### src/rtl/sprite_anim_draw.sv
`default_nettype none
// ============================================================================
// Module  : sprite_anim_draw
// Brief   : Multi-pose sprite drawer with mirroring, hit flash and key tint.
//           Define SPRITE_DEATH_BLINK_EN for the blinking death sequence.
// Revision: 1.0 - first release, replaces the fixed two-pose bird drawer
// ============================================================================
module sprite_anim_draw #(
    parameter int         OBJ_W_BITS   = 5,
    parameter int         OBJ_H_BITS   = 5,
    parameter int         NUM_FRAMES   = 4,
    parameter int         FRAME_TICKS  = 8,
    parameter int         FLASH_TICKS  = 16,
    parameter int         FLASH_PERIOD = 4,
    parameter logic [7:0] TRANSPARENT  = 8'hFF,
    parameter logic [7:0] FLASH_COLOR  = 8'hE0,
    parameter logic [7:0] KEY_COLOR    = 8'h33,
    localparam int        FRAME_BITS   = (NUM_FRAMES > 1) ? $clog2(NUM_FRAMES) : 1,
    localparam int        ADDR_BITS    = FRAME_BITS + OBJ_H_BITS + OBJ_W_BITS
) (
    input  logic                  clk,
    input  logic                  resetN,
    input  logic                  startOfFrame,
    input  logic [10:0]           offsetX,
    input  logic [10:0]           offsetY,
    input  logic                  InsideRectangle,
    input  logic                  hit,
    input  logic                  alive,
    input  logic                  mirror,
    input  logic [7:0]            tint,
    output logic [ADDR_BITS-1:0]  rom_addr,
    input  logic [7:0]            rom_data,
    output logic                  drawingRequest,
    output logic [7:0]            RGBout,
    output logic [FRAME_BITS-1:0] frame_idx,
`ifdef SPRITE_DEATH_BLINK_EN
    output logic                  dying,
`endif
    output logic                  flashing
);

    localparam int TICK_BITS = (FRAME_TICKS > 1) ? $clog2(FRAME_TICKS) : 1;
    localparam int REM_BITS  = $clog2(FLASH_TICKS + 1);
    localparam int PH_BITS   = (FLASH_PERIOD > 1) ? $clog2(FLASH_PERIOD) : 1;

`ifdef SPRITE_DEATH_BLINK_EN
    typedef enum logic [2:0] {ST_IDLE, ST_ON, ST_OFF, ST_DYING, ST_DEAD} state_t;
`else
    typedef enum logic [1:0] {ST_IDLE, ST_ON, ST_OFF} state_t;
`endif

    state_t                r_state, w_state_nx;
    logic [REM_BITS-1:0]   r_remaining, w_rem_nx;
    logic [PH_BITS-1:0]    r_phase, w_phase_nx;
    logic [TICK_BITS-1:0]  r_anim_tick;
    logic                  r_inside_d;
    logic                  r_alive_d;
    logic                  w_period_end;
    logic                  w_last_tick;
    logic                  w_visible;
    logic [7:0]            w_colour;
    logic [OBJ_W_BITS-1:0] w_x;
    logic                  w_unused_ok;

    // W-1-x equals bitwise inversion because W is a power of two
    assign w_x         = mirror ? ~offsetX[OBJ_W_BITS-1:0] : offsetX[OBJ_W_BITS-1:0];
    assign rom_addr    = {frame_idx, offsetY[OBJ_H_BITS-1:0], w_x};
    assign w_unused_ok = &{1'b0, offsetX[10:OBJ_W_BITS], offsetY[10:OBJ_H_BITS]};

    always_ff @(posedge clk or negedge resetN) begin
        if (!resetN) begin
            r_anim_tick <= '0;
            frame_idx   <= '0;
        end else if (startOfFrame && alive) begin
            if (r_anim_tick == TICK_BITS'(FRAME_TICKS - 1)) begin
                r_anim_tick <= '0;
                if (frame_idx == FRAME_BITS'(NUM_FRAMES - 1))
                    frame_idx <= '0;
                else
                    frame_idx <= frame_idx + 1'b1;
            end else begin
                r_anim_tick <= r_anim_tick + 1'b1;
            end
        end
    end

`ifdef SPRITE_DEATH_BLINK_EN
    logic r_blink_odd, w_blink_nx;
`endif

    always_ff @(posedge clk or negedge resetN) begin
        if (!resetN) begin
            r_state     <= ST_IDLE;
            r_remaining <= '0;
            r_phase     <= '0;
`ifdef SPRITE_DEATH_BLINK_EN
            r_blink_odd <= 1'b0;
`endif
        end else begin
            r_state     <= w_state_nx;
            r_remaining <= w_rem_nx;
            r_phase     <= w_phase_nx;
`ifdef SPRITE_DEATH_BLINK_EN
            r_blink_odd <= w_blink_nx;
`endif
        end
    end

    always_comb begin
        w_state_nx   = r_state;
        w_rem_nx     = r_remaining;
        w_phase_nx   = r_phase;
        w_period_end = (r_phase == PH_BITS'(FLASH_PERIOD - 1));
        w_last_tick  = (r_remaining == REM_BITS'(1));
`ifdef SPRITE_DEATH_BLINK_EN
        w_blink_nx   = r_blink_odd;
`endif
        if (!alive) begin
`ifdef SPRITE_DEATH_BLINK_EN
            if (r_state == ST_DYING) begin
                if (startOfFrame) begin
                    w_rem_nx   = r_remaining - 1'b1;
                    w_phase_nx = w_period_end ? '0 : r_phase + 1'b1;
                    if (w_period_end)
                        w_blink_nx = ~r_blink_odd;
                    if (w_last_tick)
                        w_state_nx = ST_DEAD;
                end
            end else if (r_state != ST_DEAD) begin
                // r_alive_d high means alive has just fallen
                w_state_nx = r_alive_d ? ST_DYING : ST_IDLE;
                w_rem_nx   = REM_BITS'(FLASH_TICKS);
                w_phase_nx = '0;
                w_blink_nx = 1'b0;
            end
`else
            w_state_nx = ST_IDLE;
`endif
        end else if (hit) begin
            w_state_nx = ST_ON;
            w_rem_nx   = REM_BITS'(FLASH_TICKS);
            w_phase_nx = '0;
        end else if ((r_state == ST_ON || r_state == ST_OFF) && startOfFrame) begin
            w_rem_nx   = r_remaining - 1'b1;
            w_phase_nx = w_period_end ? '0 : r_phase + 1'b1;
            if (w_last_tick)
                w_state_nx = ST_IDLE;
            else if (w_period_end)
                w_state_nx = (r_state == ST_ON) ? ST_OFF : ST_ON;
        end
`ifdef SPRITE_DEATH_BLINK_EN
        else if (r_state == ST_DYING || r_state == ST_DEAD) begin
            w_state_nx = ST_IDLE;
        end
`endif
    end

    assign flashing = (r_state == ST_ON) || (r_state == ST_OFF);
`ifdef SPRITE_DEATH_BLINK_EN
    assign dying     = (r_state == ST_DYING);
    assign w_visible = r_alive_d || ((r_state == ST_DYING) && !r_blink_odd);
`else
    assign w_visible = r_alive_d;
`endif

    always_comb begin
        w_colour = rom_data;
        if (!r_inside_d || rom_data == TRANSPARENT)
            w_colour = TRANSPARENT;
        else if (r_state == ST_ON)
            w_colour = FLASH_COLOR;
        else if (rom_data == KEY_COLOR)
            w_colour = tint;
    end

    // Pipeline: stage 1 aligns inside/alive with ROM data, stage 2 registers colour
    always_ff @(posedge clk or negedge resetN) begin
        if (!resetN) begin
            r_inside_d     <= 1'b0;
            r_alive_d      <= 1'b0;
            RGBout         <= TRANSPARENT;
            drawingRequest <= 1'b0;
        end else begin
            r_inside_d     <= InsideRectangle;
            r_alive_d      <= alive;
            RGBout         <= w_colour;
            drawingRequest <= (w_colour != TRANSPARENT) && w_visible;
        end
    end

endmodule
`default_nettype wire
### config.mk
export PLATFORM = ihp-sg13g2
export DESIGN_NAME = sprite_anim_draw
export DESIGN_NICKNAME = d
export VERILOG_FILES = /design/src/rtl/sprite_anim_draw.sv
export SDC_FILE = /design/constraint.sdc
export NUM_CORES = 1
export LEC_CHECK = 0
export BUFFER_PORTS_ARGS = -buffer_cell sg13g2_buf_2
export CORE_ASPECT_RATIO = 0.9
export CORE_MARGIN = 25
export CORE_UTILIZATION = 48
export DETAILED_ROUTE_END_ITERATION = 7
export PLACE_DENSITY = 0.83
export SETUP_SLACK_MARGIN = 0.3
export SLEW_MARGIN = 5
export SYNTH_ARGS = -nofsm -noshare
export SYNTH_HDL_FRONTEND = slang
export SYNTH_SLANG_ARGS = --single-unit
### constraint.sdc
create_clock -name clk -period 1 [get_ports clk]
set_input_delay 0.25 -clock clk [delete_from_list [all_inputs] [get_ports clk]]
set_output_delay 0.25 -clock clk [all_outputs]
set_load 0.01 [all_outputs]
### ihp-sg13g2_excerpts/config.mk
# From ihp-sg13g2/config.mk (excerpt)
# A value set with ?= is a default, which the design's own settings replace.
export DONT_USE_CELLS += \
sg13g2_lgcp_1 \
sg13g2_sighold \
sg13g2_slgcp_1 \
sg13g2_dfrbp_2
export IO_PLACER_V ?= Metal2
export IO_PLACER_H ?= Metal3
export MIN_ROUTING_LAYER    ?= Metal2
export MAX_ROUTING_LAYER    ?= Metal5
### ihp-sg13g2_excerpts/tech.lef
# From ihp-sg13g2/lef/sg13g2_tech.lef (excerpt)
LAYER Metal1
  TYPE ROUTING ;
  DIRECTION HORIZONTAL ;
  PITCH 0.42 ;
  WIDTH 0.16 ;
END Metal1
LAYER Metal2
  TYPE ROUTING ;
  DIRECTION VERTICAL ;
  PITCH 0.48 ;
  WIDTH 0.20 ;
END Metal2
LAYER Metal3
  TYPE ROUTING ;
  DIRECTION HORIZONTAL ;
  PITCH 0.42 ;
  WIDTH 0.20 ;
END Metal3
LAYER Metal4
  TYPE ROUTING ;
  DIRECTION VERTICAL ;
  PITCH 0.48 ;
  WIDTH 0.20 ;
END Metal4
LAYER Metal5
  TYPE ROUTING ;
  DIRECTION HORIZONTAL ;
  PITCH 0.42 ;
  WIDTH 0.20 ;
END Metal5
# From ihp-sg13g2/lef/sg13g2_stdcell.lef (excerpt)
SITE CoreSite
  CLASS CORE ;
  SIZE 0.48 BY 3.78 ;
END CoreSite
### ihp-sg13g2_excerpts/setRC.tcl
# From ihp-sg13g2/setRC.tcl (excerpt)
# kohm/um and pF/um, for estimates until the routed wires are extracted.
set_layer_rc -layer Metal2 -resistance 2.53519E-03 -capacitance 1.69121E-04
set_layer_rc -layer Metal3 -resistance 1.54329E-03 -capacitance 1.82832E-04
set_layer_rc -layer Metal4 -resistance 6.31424E-04 -capacitance 1.66454E-04
set_layer_rc -layer Metal5 -resistance 6.84051E-04 -capacitance 8.57431E-05
set_wire_rc -signal -resistance 2.07259E-03 -capacitance 1.73072E-04
set_wire_rc -clock -resistance 2.48603E-03 -capacitance 1.44812E-04
### ihp-sg13g2_excerpts/cells.lib
/* Parts of the Liberty data used for synthesis and timing (excerpt, values as in the source). It
   holds, for a selection of cell families, the type with the most instances after synthesis of run
   1. Some cells of the worst setup path after synthesis of run 1 are included. Delay tables are
   given for some arcs of that path, cut to the rows and columns near its slews and loads. Where
   several tables fit an arc's edges, the slowest sets its delay; tables that set no delay on this
   path are left out. Other cells, attributes and tables are omitted. */
/* ihp-sg13g2/lib/sg13g2_stdcell_typ_1p20V_25C.lib */
library (sg13g2_stdcell_typ_1p20V_25C) {
  delay_model : table_lookup;
  capacitive_load_unit (1,pf);
  leakage_power_unit : "1pW";
  time_unit : "1ns";
  voltage_unit : "1V";
  nom_temperature : 25;
  nom_voltage : 1.2;
  operating_conditions (sg13g2_stdcell_typ_1p20V_25C) {
    process : 1;
    temperature : 25;
    voltage : 1.2;
  }
  lu_table_template (TIMING_DELAY_7x7ds1) {
    variable_1 : input_net_transition;
    variable_2 : total_output_net_capacitance;
  }
  cell (sg13g2_a21o_1) {
    area : 12.7008;
    pin (X) {
      direction : "output";
      function : "((A1*A2)+B1)";
      timing () {
        related_pin : "A2";
        timing_sense : positive_unate;
        timing_type : combinational;
        when : "!B1";
        cell_fall (TIMING_DELAY_7x7ds1) {
          index_1 ("0.0186, 0.0966, 0.174");
          index_2 ("0.001, 0.0234, 0.039");
          values ( \
            "0.100553, 0.165033, 0.201213", \
            "0.131804, 0.196942, 0.23306", \
            "0.153553, 0.220067, 0.256482" \
          );
        }
      }
    }
    pin (A1) {
      direction : "input";
      capacitance : 0.00271758;
    }
    pin (A2) {
      direction : "input";
      capacitance : 0.00280734;
    }
    pin (B1) {
      direction : "input";
      capacitance : 0.00263163;
    }
  }
  cell (sg13g2_a21oi_1) {
    area : 9.072;
    cell_leakage_power : 114.477;
    pin (Y) {
      direction : "output";
      function : "!((A1*A2)+B1)";
    }
    pin (A1) {
      direction : "input";
      capacitance : 0.00301392;
    }
    pin (A2) {
      direction : "input";
      capacitance : 0.00304949;
    }
    pin (B1) {
      direction : "input";
      capacitance : 0.00287829;
    }
  }
  cell (sg13g2_and4_2) {
    area : 16.3296;
    pin (X) {
      direction : "output";
      function : "(A*B*C*D)";
      timing () {
        related_pin : "D";
        timing_sense : positive_unate;
        timing_type : combinational;
        cell_rise (TIMING_DELAY_7x7ds1) {
          index_1 ("0.174, 0.3294");
          index_2 ("0.001, 0.0468");
          values ( \
            "0.218312, 0.318436", \
            "0.252832, 0.35552" \
          );
        }
      }
    }
    pin (A) {
      direction : "input";
      capacitance : 0.00237367;
    }
    pin (B) {
      direction : "input";
      capacitance : 0.00249258;
    }
    pin (C) {
      direction : "input";
      capacitance : 0.00249039;
    }
    pin (D) {
      direction : "input";
      capacitance : 0.0024971;
    }
  }
  cell (sg13g2_dfrbpq_1) {
    area : 48.9888;
    cell_leakage_power : 510.516;
    pin (Q) {
      direction : "output";
      function : "IQ";
      timing () {
        related_pin : "CLK";
        timing_sense : non_unate;
        timing_type : rising_edge;
        cell_rise (TIMING_DELAY_7x7ds1) {
          index_1 ("0.0186, 0.0966");
          index_2 ("0.001, 0.0234");
          values ( \
            "0.156312, 0.221556", \
            "0.193883, 0.259702" \
          );
        }
      }
    }
    pin (CLK) {
      direction : "input";
      capacitance : 0.00276968;
    }
    pin (D) {
      direction : "input";
      capacitance : 0.00141962;
    }
    pin (RESET_B) {
      direction : "input";
      capacitance : 0.00508666;
    }
    ff (IQ,IQN) {
      clear : "RESET_B'";
      clocked_on : "CLK";
      next_state : "D";
    }
  }
  cell (sg13g2_inv_1) {
    area : 5.4432;
    cell_leakage_power : 63.0032;
    pin (Y) {
      direction : "output";
      function : "!(A)";
    }
    pin (A) {
      direction : "input";
      capacitance : 0.00286745;
    }
  }
  cell (sg13g2_nand2_1) {
    area : 7.2576;
    cell_leakage_power : 81.2456;
    pin (Y) {
      direction : "output";
      function : "!(A*B)";
    }
    pin (A) {
      direction : "input";
      capacitance : 0.00288593;
    }
    pin (B) {
      direction : "input";
      capacitance : 0.00297812;
    }
  }
  cell (sg13g2_nand2_2) {
    area : 10.8864;
    pin (Y) {
      direction : "output";
      function : "!(A*B)";
      timing () {
        related_pin : "B";
        timing_sense : negative_unate;
        timing_type : combinational;
        cell_fall (TIMING_DELAY_7x7ds1) {
          index_1 ("0.0186, 0.0966");
          index_2 ("0.001, 0.0468, 0.078");
          values ( \
            "0.0335398, 0.133185, 0.199677", \
            "0.0573555, 0.170153, 0.237361" \
          );
        }
      }
    }
    pin (A) {
      direction : "input";
      capacitance : 0.00559162;
    }
    pin (B) {
      direction : "input";
      capacitance : 0.00571313;
    }
  }
  cell (sg13g2_o21ai_1) {
    area : 9.072;
    cell_leakage_power : 126.64;
    pin (Y) {
      direction : "output";
      function : "!((A1+A2)*B1)";
    }
    pin (A1) {
      direction : "input";
      capacitance : 0.00337155;
    }
    pin (A2) {
      direction : "input";
      capacitance : 0.0033406;
    }
    pin (B1) {
      direction : "input";
      capacitance : 0.00320963;
    }
  }
  cell (sg13g2_xor2_1) {
    area : 14.5152;
    pin (X) {
      direction : "output";
      function : "(A^B)";
      timing () {
        related_pin : "A";
        timing_sense : positive_unate;
        timing_type : combinational;
        when : "!B";
        cell_rise (TIMING_DELAY_7x7ds1) {
          index_1 ("0.0186, 0.0966");
          index_2 ("0.001, 0.0234, 0.039, 0.0648");
          values ( \
            "0.0718354, 0.20564, 0.296091, 0.445045", \
            "0.108702, 0.241829, 0.332504, 0.481608" \
          );
        }
      }
    }
    pin (A) {
      direction : "input";
      capacitance : 0.00574527;
    }
    pin (B) {
      direction : "input";
      capacitance : 0.00513561;
    }
  }
}
* The excerpt's cells in the synthesized netlist of run 1 *
instances and area
  library cell      number  area of all instances (um2)
  dfrbpq_1          25      1224.7
  inv_1             18      98.0
  o21ai_1           13      117.9
  nand2_1           11      79.8
  a21oi_1           9       81.6
  xor2_1            7       101.6
  and4_2            1       16.3
  a21o_1            1       12.7
  nand2_2           1       10.9
  other types (19)  75      745.7
  all cells         161     2489.3

* Worst setup path after synthesis of run 1, arc by arc *
No wires, ideal clock.

launch
  path type = register to register
  launch clock arrival = 0.0000 ns

arc by arc
  library cell  timing arc  edges         slew at the input (ns)  output load (pF)  arc delay (ns)  arrival at the output (ns)
  dfrbpq_1      CLK -> Q    rise -> rise  0.0000                  0.0174            0.1950          0.1950
  xor2_1        A -> X      rise -> rise  0.0801                  0.0244            0.2398          0.4348
  and4_2        D -> X      rise -> rise  0.2273                  0.0153            0.2617          0.6965
  nand2_2       B -> Y      rise -> fall  0.0677                  0.0059            0.0600          0.7565
  a21o_1        A2 -> X     fall -> fall  0.0599                  0.0014            0.1184          0.8749

end of the path
  data arrival time = 0.8749 ns
  data required time = 0.8810 ns
  slack = 0.0062 ns

==> results.sh, run 1 <==
export IMPL_run_status="finished with violations"
export IMPL_violations="negative setup slack"
export IMPL_placed_cell_area_sq_um=2980
export IMPL_ys_types=28
export IMPL_internal_power_mw=2.25
export IMPL_power_switching_mw=0.662
export IMPL_syn_area_sq_um=2490
export IMPL_cts_buffers=5
export IMPL_gr_total_overflow=0
export IMPL_clkSlewWorstSetupHoldPaths_ns=0.05
export IMPL_fin_nets=291
export IMPL_slew_violations=0
export IMPL_post_place_ws_ns=-0.0710
export IMPL_worstMarginPinSlew_ns=0.251
export IMPL_core_sq_um=4840
export IMPL_synth_avg_cell_area_sq_um=15.5
export IMPL_power_mw=2.91
export IMPL_die_x_um=126
export IMPL_p_per_area_nw_per_um2=787
export IMPL_vias=1494
export IMPL_clock_fmax_mhz=993
export IMPL_fin_skew_ns=0.00783
export IMPL_finalWirelength_mm=6.79
export IMPL_startpoint_type="register"
export IMPL_grt_total_usage=0.0575
export IMPL_route_detailed_drc=0
export IMPL_critical_path_class="reg2out"
export IMPL_fin_util=0.765
export IMPL_max_vdd_ir_drop_mv=5.02
export IMPL_cts_path_max_buffers=2
export IMPL_design_area_sq_um=3700
export IMPL_cp_max_fo=2
export IMPL_p_leak_nw=107
export IMPL_fillerInstances=188
export IMPL_fp_dieH_um=118
export IMPL_htreeDepth=2
export IMPL_finalHoldViolations=0
export IMPL_taps=0
export IMPL_boundaryPins=69
export IMPL_grt_pass1_wl_mm=9.48
export IMPL_yosysWarnings=1
export IMPL_drt_initial_drc_count=119
export IMPL_place_gp_congestion=0.611
export IMPL_cts_hold_buf=0
export IMPL_die_area_sq_um=14900
export IMPL_rsz0062_at_grt="true"
export IMPL_drv_fanout=0
export IMPL_drive_gt1_frac=0.360
export IMPL_clkSinkCount=25
export IMPL_crit_arrival_ns=0.76
export IMPL_clock_latency_ns=0.20
export IMPL_cts_tree="done"
export IMPL_endpoint_kind="output pin"
export IMPL_yosysSeqAreaShare=0.492
export IMPL_crit_required_ns=0.75
export IMPL_start_util=0.514
export IMPL_fin_crit_sh=1.01
export IMPL_ant_nets=0
export IMPL_dr_pass1_iters=4
export IMPL_via_per_inst=6.05
export IMPL_whs_ns=0.131
export IMPL_wl_metal4_um=456
export IMPL_fin_ws_ns=-0.00753
export IMPL_num_rows=17
export IMPL_slew_headroom=0.900
export IMPL_cts_root_buffer="buf_4"
export IMPL_pwr_share_clk=0.143
export IMPL_grt_pass1_vias=1384
export IMPL_synth_seq_cells=25
export IMPL_maxCapViolCount=0
export IMPL_wl_per_cell_um=27.5
export IMPL_wl_metal2_mm=3.95
export IMPL_io_buffers=46
export IMPL_syn_to_final_growth_pct=48.8
export IMPL_synth_fp_nets=206
export IMPL_setup_viol=2
export IMPL_finalCriticalPeriod_ns=1.01
export IMPL_wl_metal3_mm=2.39
export IMPL_diodes=0
export IMPL_p_seq_frac=0.599
export IMPL_p_sw_frac=0.227
export IMPL_syn_inst=161
export IMPL_min_path_type="in2reg"
export IMPL_comb_power_share=0.258
export IMPL_grt_max_degree=9
export IMPL_hpwl_mm=4.63
export IMPL_grt_antenna_before_repair=0
[worst max-delay path, cell delays in order (launching register included)]
cell and delay (ns):
dfrbpq_2 0.20, xor2_1 0.16, buf_2 0.13, buf_8 0.07
[repair_timing]
item,CTS,global route
endpoints found under the setup margin,39,40
pin swaps,20,17
setup buffers,14,8
resized for setup,29,23
[synth_stat cells, drive strengths merged]
cell | n | area, sq um
nor2 | 9 | 65.3
nor4 | 5 | 65.3
nor3 | 6 | 54.4
and2 | 5 | 45.4
nand3b | 3 | 38.1
and4 | 3 | 45.4
xor2 | 7 | 102
buf | 9 | 67.1
dfrbpq | 25 | 1220
and3 | 2 | 25.4
nor2b | 6 | 54.4
nand2 | 12 | 90.7
or2 | 1 | 9.07
inv | 18 | 98.0
nand3 | 7 | 63.5
xnor2 | 4 | 58.1
a22oi | 1 | 10.8
a221oi | 1 | 14.5
nand4 | 7 | 76.2
a21o | 1 | 12.7
nand2b | 6 | 54.4
o21ai | 13 | 118
a21oi | 10 | 96.2
[sequential cells by signal, indices dropped and copies added (netlist names)]
name	flops
RGBout	8
drawingRequest	1
frame_idx	2
r_alive_d	1
r_anim_tick	3
r_inside_d	1
r_phase	2
r_remaining	5
r_state	2
[cell type report]
class	count	area [sq um]	share of cell area
clock inverters	3	16.3	0.00441
inverters	18	102	0.0274
clock buffers	5	72.6	0.0196
multi-input cells	109	1230	0.331
repair buffers	87	1050	0.284
flip-flops and latches	25	1230	0.333
[layout by cell type, fill, tap and decap left out, drive strengths merged]
master  Yosys  routed
buf         9      92
dfrbpq     25      25
inv        18      21
o21ai      13      13
nand2      12      12
a21oi      10      10
nor2        9       9
nand4       7       7
nand3       7       7
xor2        7       7
nor2b       6       6
nand2b      6       6
nor3        6       6
and2        5       5
nor4        5       5
xnor2       4       4
nand3b      3       3
and4        3       3
and3        2       2
a221oi      1       1
or2         1       1
a22oi       1       1
a21o        1       1
[cells by family (layout without fill, tap and decap cells)]
family / after synthesis / count (layout) / share of synthesized area
AO/OA/AOI/OAI: 26 / 26 / 0.101
XOR/XNOR: 11 / 11 / 0.0641
flip-flops: 25 / 25 / 0.492
buffers and inverters: 27 / 113 / 0.0663
AND/OR/NAND/NOR: 72 / 72 / 0.276
[metrics by stage]
step	TNS, ns	instances
2_1_floorplan	0	161
3_3_place_gp	-0.107	217
3_5_place_dp	-0.473	217
4_1_cts	-0.0109	239
5_1_grt	-0.211	247
6_report	-0.00997	247
[final timing paths]
path,cells after the start,from,slack [ns],to
max,3,r_state[0]$_DFFE_PN0P_,-0.008,flashing
min,1,InsideRectangle,0.13,r_inside_d$_DFF_PN0_
max reg2reg,6,r_state[0]$_DFFE_PN0P_,0,r_phase[1]$_DFFE_PN0P_
min reg2reg,1,r_anim_tick[1]$_DFFE_PN0P_,0.29,r_anim_tick[1]$_DFFE_PN0P_
max in group asynchronous,2,resetN,0.46,RGBout[1]$_DFF_PN1_
min in group asynchronous,1,resetN,0.30,r_inside_d$_DFF_PN0_
[power by group through the flow]
stage                     sequential [mW]  combinational [mW]  clock (mW)
after global placement               1.72               0.454           0
after CTS                            1.74               0.687       0.419
after detailed placement             1.73               0.473           0
after global routing                 1.76               0.814       0.462
final                                1.74               0.752       0.418
after floorplan                      1.71               0.269           0
[per-layer routing]
layer   part of all wire  GRT usage  up-vias
Metal5                 0          0        -
Metal4             0.067    0.00652        0
Metal3              0.35     0.0763       88
Metal2              0.58      0.158      674
Metal1                 -          -      732
(Power assumes the default switching activity.)
==> run 2, diff against run 1 <==
--- a/config.mk
+++ b/config.mk
@@ -7,5 +7,4 @@
 export LEC_CHECK = 0
 export BUFFER_PORTS_ARGS = -buffer_cell sg13g2_buf_2
-export CORE_ASPECT_RATIO = 0.9
 export CORE_MARGIN = 25
 export CORE_UTILIZATION = 48
==> constraint.sdc (replaced) <==
create_clock -name clk -period 1 [get_ports clk]
set_input_delay 0 -clock clk [delete_from_list [all_inputs] [get_ports clk]]
set_output_delay 0 -clock clk [all_outputs]
set_load 0.01 [all_outputs]
==> run 2 against run 1 <==
  * The flow now finishes without violations
  * First-iteration DRC count is 56% lower
  * Sequential power barely moved
  * Die area about the same
  * Clock power down 4%
  * Clock skew shrank 0.0047 ns
  * Core utilization is 7.5 points lower
  * Setup slack gained 0.095 ns
  * Critical path depth is 1 higher
  * Register-to-register slack better by 0.09 ns
  * Global-route usage decreased by 0.44 points
  * Count of clock-buffer cells in the layout did not move
==> results.sh, run 2 (same netlist as run 1, synthesis figures left out) <==
export IMPL_multi_input_area_sq_um=1170
export IMPL_maxCapViolCount=0
export IMPL_fin_util=0.689
export IMPL_wl_per_cell_um=23.0
export IMPL_crit_required_ns=1.07
export IMPL_regArea_sq_um=1240
export IMPL_place_gp_congestion=0.543
export IMPL_grt_antenna_before_repair=0
export IMPL_max_vdd_ir_drop_mv=10.4
export IMPL_p_per_area_nw_per_um2=803
export IMPL_num_rows=18
export IMPL_finalWirelength_mm=5.62
export IMPL_fin_crit_sh=0.912
export IMPL_die_area_sq_um=14900
export IMPL_vias=1353
export IMPL_drt_initial_drc_count=52
export IMPL_critical_path_class="reg2reg"
export IMPL_cts_path_max_buffers=2
export IMPL_final_cell_mix="52 x buf_2, 26 x buf_1, 21 x inv_1"
export IMPL_placed_cells=207
export IMPL_fillerInstances=230
export IMPL_start_util=0.512
export IMPL_slew_headroom=0.915
export IMPL_fp_dieH_um=122
export IMPL_mostFrequentLayoutCell="buf_2"
export IMPL_grt_pass1_vias=1347
export IMPL_grt_pass1_wl_mm=8.58
export IMPL_worstMarginPinSlew_ns=0.214
export IMPL_grt_max_degree=9
export IMPL_io_buffers=46
export IMPL_p_leak_nw=117
export IMPL_boundaryPins=69
export IMPL_slew_violations=0
export IMPL_endpoint_kind="register"
export IMPL_core_sq_um=4870
export IMPL_whs_ns=0.00000879
export IMPL_route_detailed_drc=0
export IMPL_cp_max_fo=7
export IMPL_finalCriticalPeriod_ns=0.912
export IMPL_hpwl_mm=4.07
export IMPL_tns_ns=0
export IMPL_die_x_um=122
export IMPL_largest_reg_flops=8
export IMPL_setup_viol=0
export IMPL_via_per_inst=5.55
export IMPL_rsz0062_at_grt="true"
export IMPL_gr_total_overflow=0
export IMPL_startpoint_type="register"
export IMPL_clock_fmax_mhz=1100
export IMPL_power_mw=2.69
export IMPL_htreeDepth=2
export IMPL_finalHoldViolations=0
export IMPL_run_status="finished clean"
export IMPL_dr_pass1_iters=4
export IMPL_grt_total_usage=0.0531
export IMPL_drv_fanout=0
export IMPL_min_path_type="in2out"
export IMPL_clkSinkCount=25
export IMPL_syn_to_final_growth_pct=34.8
export IMPL_final_cells=244
export IMPL_taps=0
export IMPL_drive_gt1_frac=0.328
export IMPL_reg_largest_list="RGBout (8), r_remaining (5), r_anim_tick (3)"
export IMPL_clock_latency_ns=0.19
export IMPL_clkSlewWorstSetupHoldPaths_ns=0.05
export IMPL_diodes=0
export IMPL_crit_arrival_ns=0.98
export IMPL_cts_tree="done"
export IMPL_cts_buffers=5
export IMPL_largest_register="RGBout"
export IMPL_fin_nets=288
export IMPL_ant_nets=0
export IMPL_fin_skew_ns=0.00314
export IMPL_cts_root_buffer="buf_4"
[run 2: cell type report]
cell class,instances,share of cell area
Inverter,18,0.0292
Clock inverter,3,0.00487
Multi-Input combinational cell,109,0.348
Timing Repair Buffer,84,0.228
Sequential cell,25,0.368
Clock buffer,5,0.0216
[run 2: path summary, 6_finish.rpt]
path	from	to	slack, ns	cells past startpoint
setup / recovery	r_state[1]$_DFFE_PN0P_	r_remaining[3]$_DFFE_PN0P_	0.09	4
hold reg to reg	r_anim_tick[1]$_DFFE_PN0P_	r_anim_tick[1]$_DFFE_PN0P_	0.29	1
hold / removal	offsetY[0]	rom_addr[5]	0.000009	0
min in group asynchronous	resetN	r_remaining[3]$_DFFE_PN0P_	0.05	1
setup reg to reg	r_state[1]$_DFFE_PN0P_	r_remaining[3]$_DFFE_PN0P_	0.09	4
max in group asynchronous	resetN	r_anim_tick[0]$_DFFE_PN0P_	0.67	2
[run 2: through the flow]
step                area [sq um]  setup WS, ns
detailed placement          2910        0.0715
CTS                         3240         0.124
floorplan                   2500        0.0421
finish                      3350        0.0879
global route                3350        0.0331
global placement            2910        0.0875
[run 2: critical path, stage by stage, from the launching register on]
cell	delay, ns
dfrbpq_2	0.20
xor2_1	0.16
a21oi_2	0.15
nor3_1	0.15
o21ai_1	0.12
[run 2: per-layer routing]
| layer | vias up | track usage | wire, um |
|---|---|---|---|
| Metal1 | 727 | - | - |
| Metal2 | 584 | 0.147 | 3280 |
| Metal3 | 40 | 0.0741 | 2180 |
| Metal4 | 2 | 0 | 155 |
| Metal5 | - | 0 | 1 |
[run 2: what timing repair did]
action,CTS,global route
endpoints found under the hold margin,4,0
pin swaps,16,10
gates resized for setup,12,9
hold buffers,4,0
setup buffers,15,10
setup endpoints to repair,20,23
[run 2: where the power goes]
group,internal (mW),switching [mW]
Sequential,1.62,0.105
Clock,0.194,0.209
Combinational,0.286,0.283
Total,2.10,0.597
==> run 3, diff against run 2 <==
Settings changed: CELL_PAD_IN_SITES_DETAIL_PLACEMENT set to 0, CELL_PAD_IN_SITES_GLOBAL_PLACEMENT set to 1, CORE_ASPECT_RATIO set to 1.5, CORE_UTILIZATION 48 to 36.
==> run 3 against run 2 <==
  * Sequential power is essentially flat
  * Global-route usage down 1.2 points
  * Design area fell by 1.7%
  * Final cell count fell by 4.9%
  * Count of clock-buffer cells in the layout stayed put
  * First-iteration DRC count grew 23%
  * Highest routed layer is now Metal4
==> results.sh, run 3 (same netlist as run 1, synthesis figures left out) <==
export IMPL_r2r_start="r_state[1]$_DFFE_PN0P_"
export IMPL_p_sw_frac=0.219
export IMPL_crit_buf_inv=1
export IMPL_die_x_um=118
export IMPL_p_per_area_nw_per_um2=808
export IMPL_regArea_sq_um=1230
export IMPL_worstMarginPinSlew_ns=0.243
export IMPL_reg_largest_list="RGBout (8), r_remaining (5), r_anim_tick (3)"
export IMPL_grt_total_usage=0.0414
export IMPL_critical_path_class="reg2reg"
export IMPL_clock_fmax_mhz=1120
export IMPL_drv_fanout=0
export IMPL_clkSlewWorstSetupHoldPaths_ns=0.05
export IMPL_slew_violations=0
export IMPL_cts_tree="done"
export IMPL_cts_buffers=5
export IMPL_fin_nets=276
export IMPL_hp_start="offsetY[2]"
export IMPL_finalWirelength_mm=5.53
export IMPL_hold_end="rom_addr[7]"
export IMPL_final_cell_mix="47 x buf_2, 21 x inv_1, 20 x dfrbpq_1"
export IMPL_finalCriticalPeriod_ns=0.889
export IMPL_crit_arrival_ns=0.96
export IMPL_via_per_inst=5.73
export IMPL_fin_crit_sh=0.889
export IMPL_fin_skew_ns=0.00398
export IMPL_r2r_cells=5
export IMPL_p_seq_frac=0.645
export IMPL_maxCapViolCount=0
export IMPL_boundaryPins=69
export IMPL_cts_path_max_buffers=2
export IMPL_grt_max_degree=9
export IMPL_diodes=0
export IMPL_route_detailed_drc=0
export IMPL_slew_headroom=0.903
export IMPL_cp_max_fo=4
export IMPL_startpoint_type="register"
export IMPL_comb_power_share=0.201
export IMPL_finalHoldViolations=0
export IMPL_cp_top_family="simple AND/OR/NAND/NOR gates"
export IMPL_place_gp_congestion=0.541
export IMPL_power_switching_mw=0.584
export IMPL_dr_pass1_iters=4
export IMPL_num_rows=26
export IMPL_clock_latency_ns=0.19
export IMPL_taps=0
export IMPL_grt_pass1_vias=1274
export IMPL_largest_reg_flops=8
export IMPL_reg2reg_slack_ns=0.11
export IMPL_vias=1329
export IMPL_setup_viol=0
export IMPL_grt_pass1_wl_mm=8.23
export IMPL_drive_gt1_frac=0.332
export IMPL_drt_initial_drc_count=64
export IMPL_crit_required_ns=1.07
export IMPL_hpwl_mm=4.29
export IMPL_fillerInstances=425
export IMPL_fin_util=0.499
export IMPL_start_util=0.377
export IMPL_hold_depth=0
export IMPL_fp_dieH_um=152
export IMPL_max_vdd_ir_drop_mv=4.22
export IMPL_tns_ns=0
export IMPL_path_cells="xor2_1 > and4_2 > buf_1 > nand2_2 > o21ai_1"
export IMPL_endpoint_kind="register"
export IMPL_syn_to_final_growth_pct=32.4
export IMPL_die_area_sq_um=17900
export IMPL_internal_power_mw=2.08
export IMPL_cts_root_buffer="buf_4"
export IMPL_rsz0062_at_grt="true"
export IMPL_io_buffers=46
export IMPL_gr_total_overflow=0
export IMPL_grt_antenna_before_repair=0
export IMPL_clkSinkCount=25
export IMPL_run_status="finished clean"
export IMPL_min_path_type="in2out"
export IMPL_cp_slowest_stage_delay_ns=0.24
export IMPL_r2r_end="r_remaining[1]$_DFFE_PN0P_"
export IMPL_critPathSlowestCell="and4_2"
export IMPL_wl_per_cell_um=23.8
export IMPL_p_leak_nw=217
export IMPL_ant_nets=0
export IMPL_htreeDepth=2
export IMPL_pwr_share_clk=0.153
export IMPL_multi_input_area_sq_um=1190
export IMPL_largest_register="RGBout"
export IMPL_mostFrequentLayoutCell="buf_2"
export IMPL_core_sq_um=6600
==> run 3: worst max path at each step <==
stage	startpoint	endpoint	slack [ns]	cells past startpoint
after floorplan	r_state[0]$_DFFE_PN0P_	r_remaining[4]$_DFFE_PN0P_	0.04	4
after global placement	r_state[0]$_DFFE_PN0P_	r_remaining[4]$_DFFE_PN0P_	0.1	4
after detailed placement	r_state[0]$_DFFE_PN0P_	r_remaining[4]$_DFFE_PN0P_	0.09	4
after CTS	r_state[1]$_DFFE_PN0P_	r_remaining[4]$_DFFE_PN0P_	0.12	4
after global routing	r_state[1]$_DFFE_PN0P_	r_remaining[1]$_DFFE_PN0P_	0.06	5
final	r_state[1]$_DFFE_PN0P_	r_remaining[1]$_DFFE_PN0P_	0.11	5
==> run 3: cell type report <==
type | instances | share of cell area
Sequential cell | 25 | 0.374
Multi-Input combinational cell | 109 | 0.361
Timing Repair Buffer | 72 | 0.208
Inverter | 18 | 0.0297
Clock buffer | 5 | 0.0220
Clock inverter | 3 | 0.00495
==> run 3: what timing repair did <==
action,in CTS,in global routing
hold buffers,5,1
setup endpoints to repair,20,21
gates resized for setup,5,13
hold endpoints to repair,5,2
pin swaps,17,10
setup buffers,5,4
==> run 3: stage by stage <==
step	setup slack, ns	std cells	hold WS [ns]	area (sq um)	power (mW)
after CTS	0.117	227	0.0000401	3170	2.64
after detailed placement	0.0916	209	0.0000401	2930	2.20
final	0.111	232	0.00000725	3300	2.66
after global placement	0.0956	209	0.0000401	2930	2.19
after global routing	0.0565	232	0.0000927	3300	2.78
after floorplan	0.0421	161	0.0322	2500	1.98
==> run 3: layer usage <==
| metal | vias to the layer above | GRT usage | wire length [um] |
|---|---|---|---|
| Metal1 | 703 | - | - |
| Metal2 | 575 | 0.106 | 2700 |
| Metal3 | 51 | 0.0644 | 2550 |
| Metal4 | 0 | 0 | 283 |
| Metal5 | - | 0 | 0 |
==> run 3: power groups by stage <==
| stage | registers, mW | clock network [mW] | logic, mW |
|---|---|---|---|
| global placement | 1.72 | 0 | 0.470 |
| floorplan | 1.71 | 0 | 0.263 |
| CTS | 1.71 | 0.419 | 0.515 |
| detailed placement | 1.72 | 0 | 0.471 |
| finish | 1.72 | 0.408 | 0.536 |
| global route | 1.73 | 0.453 | 0.593 |
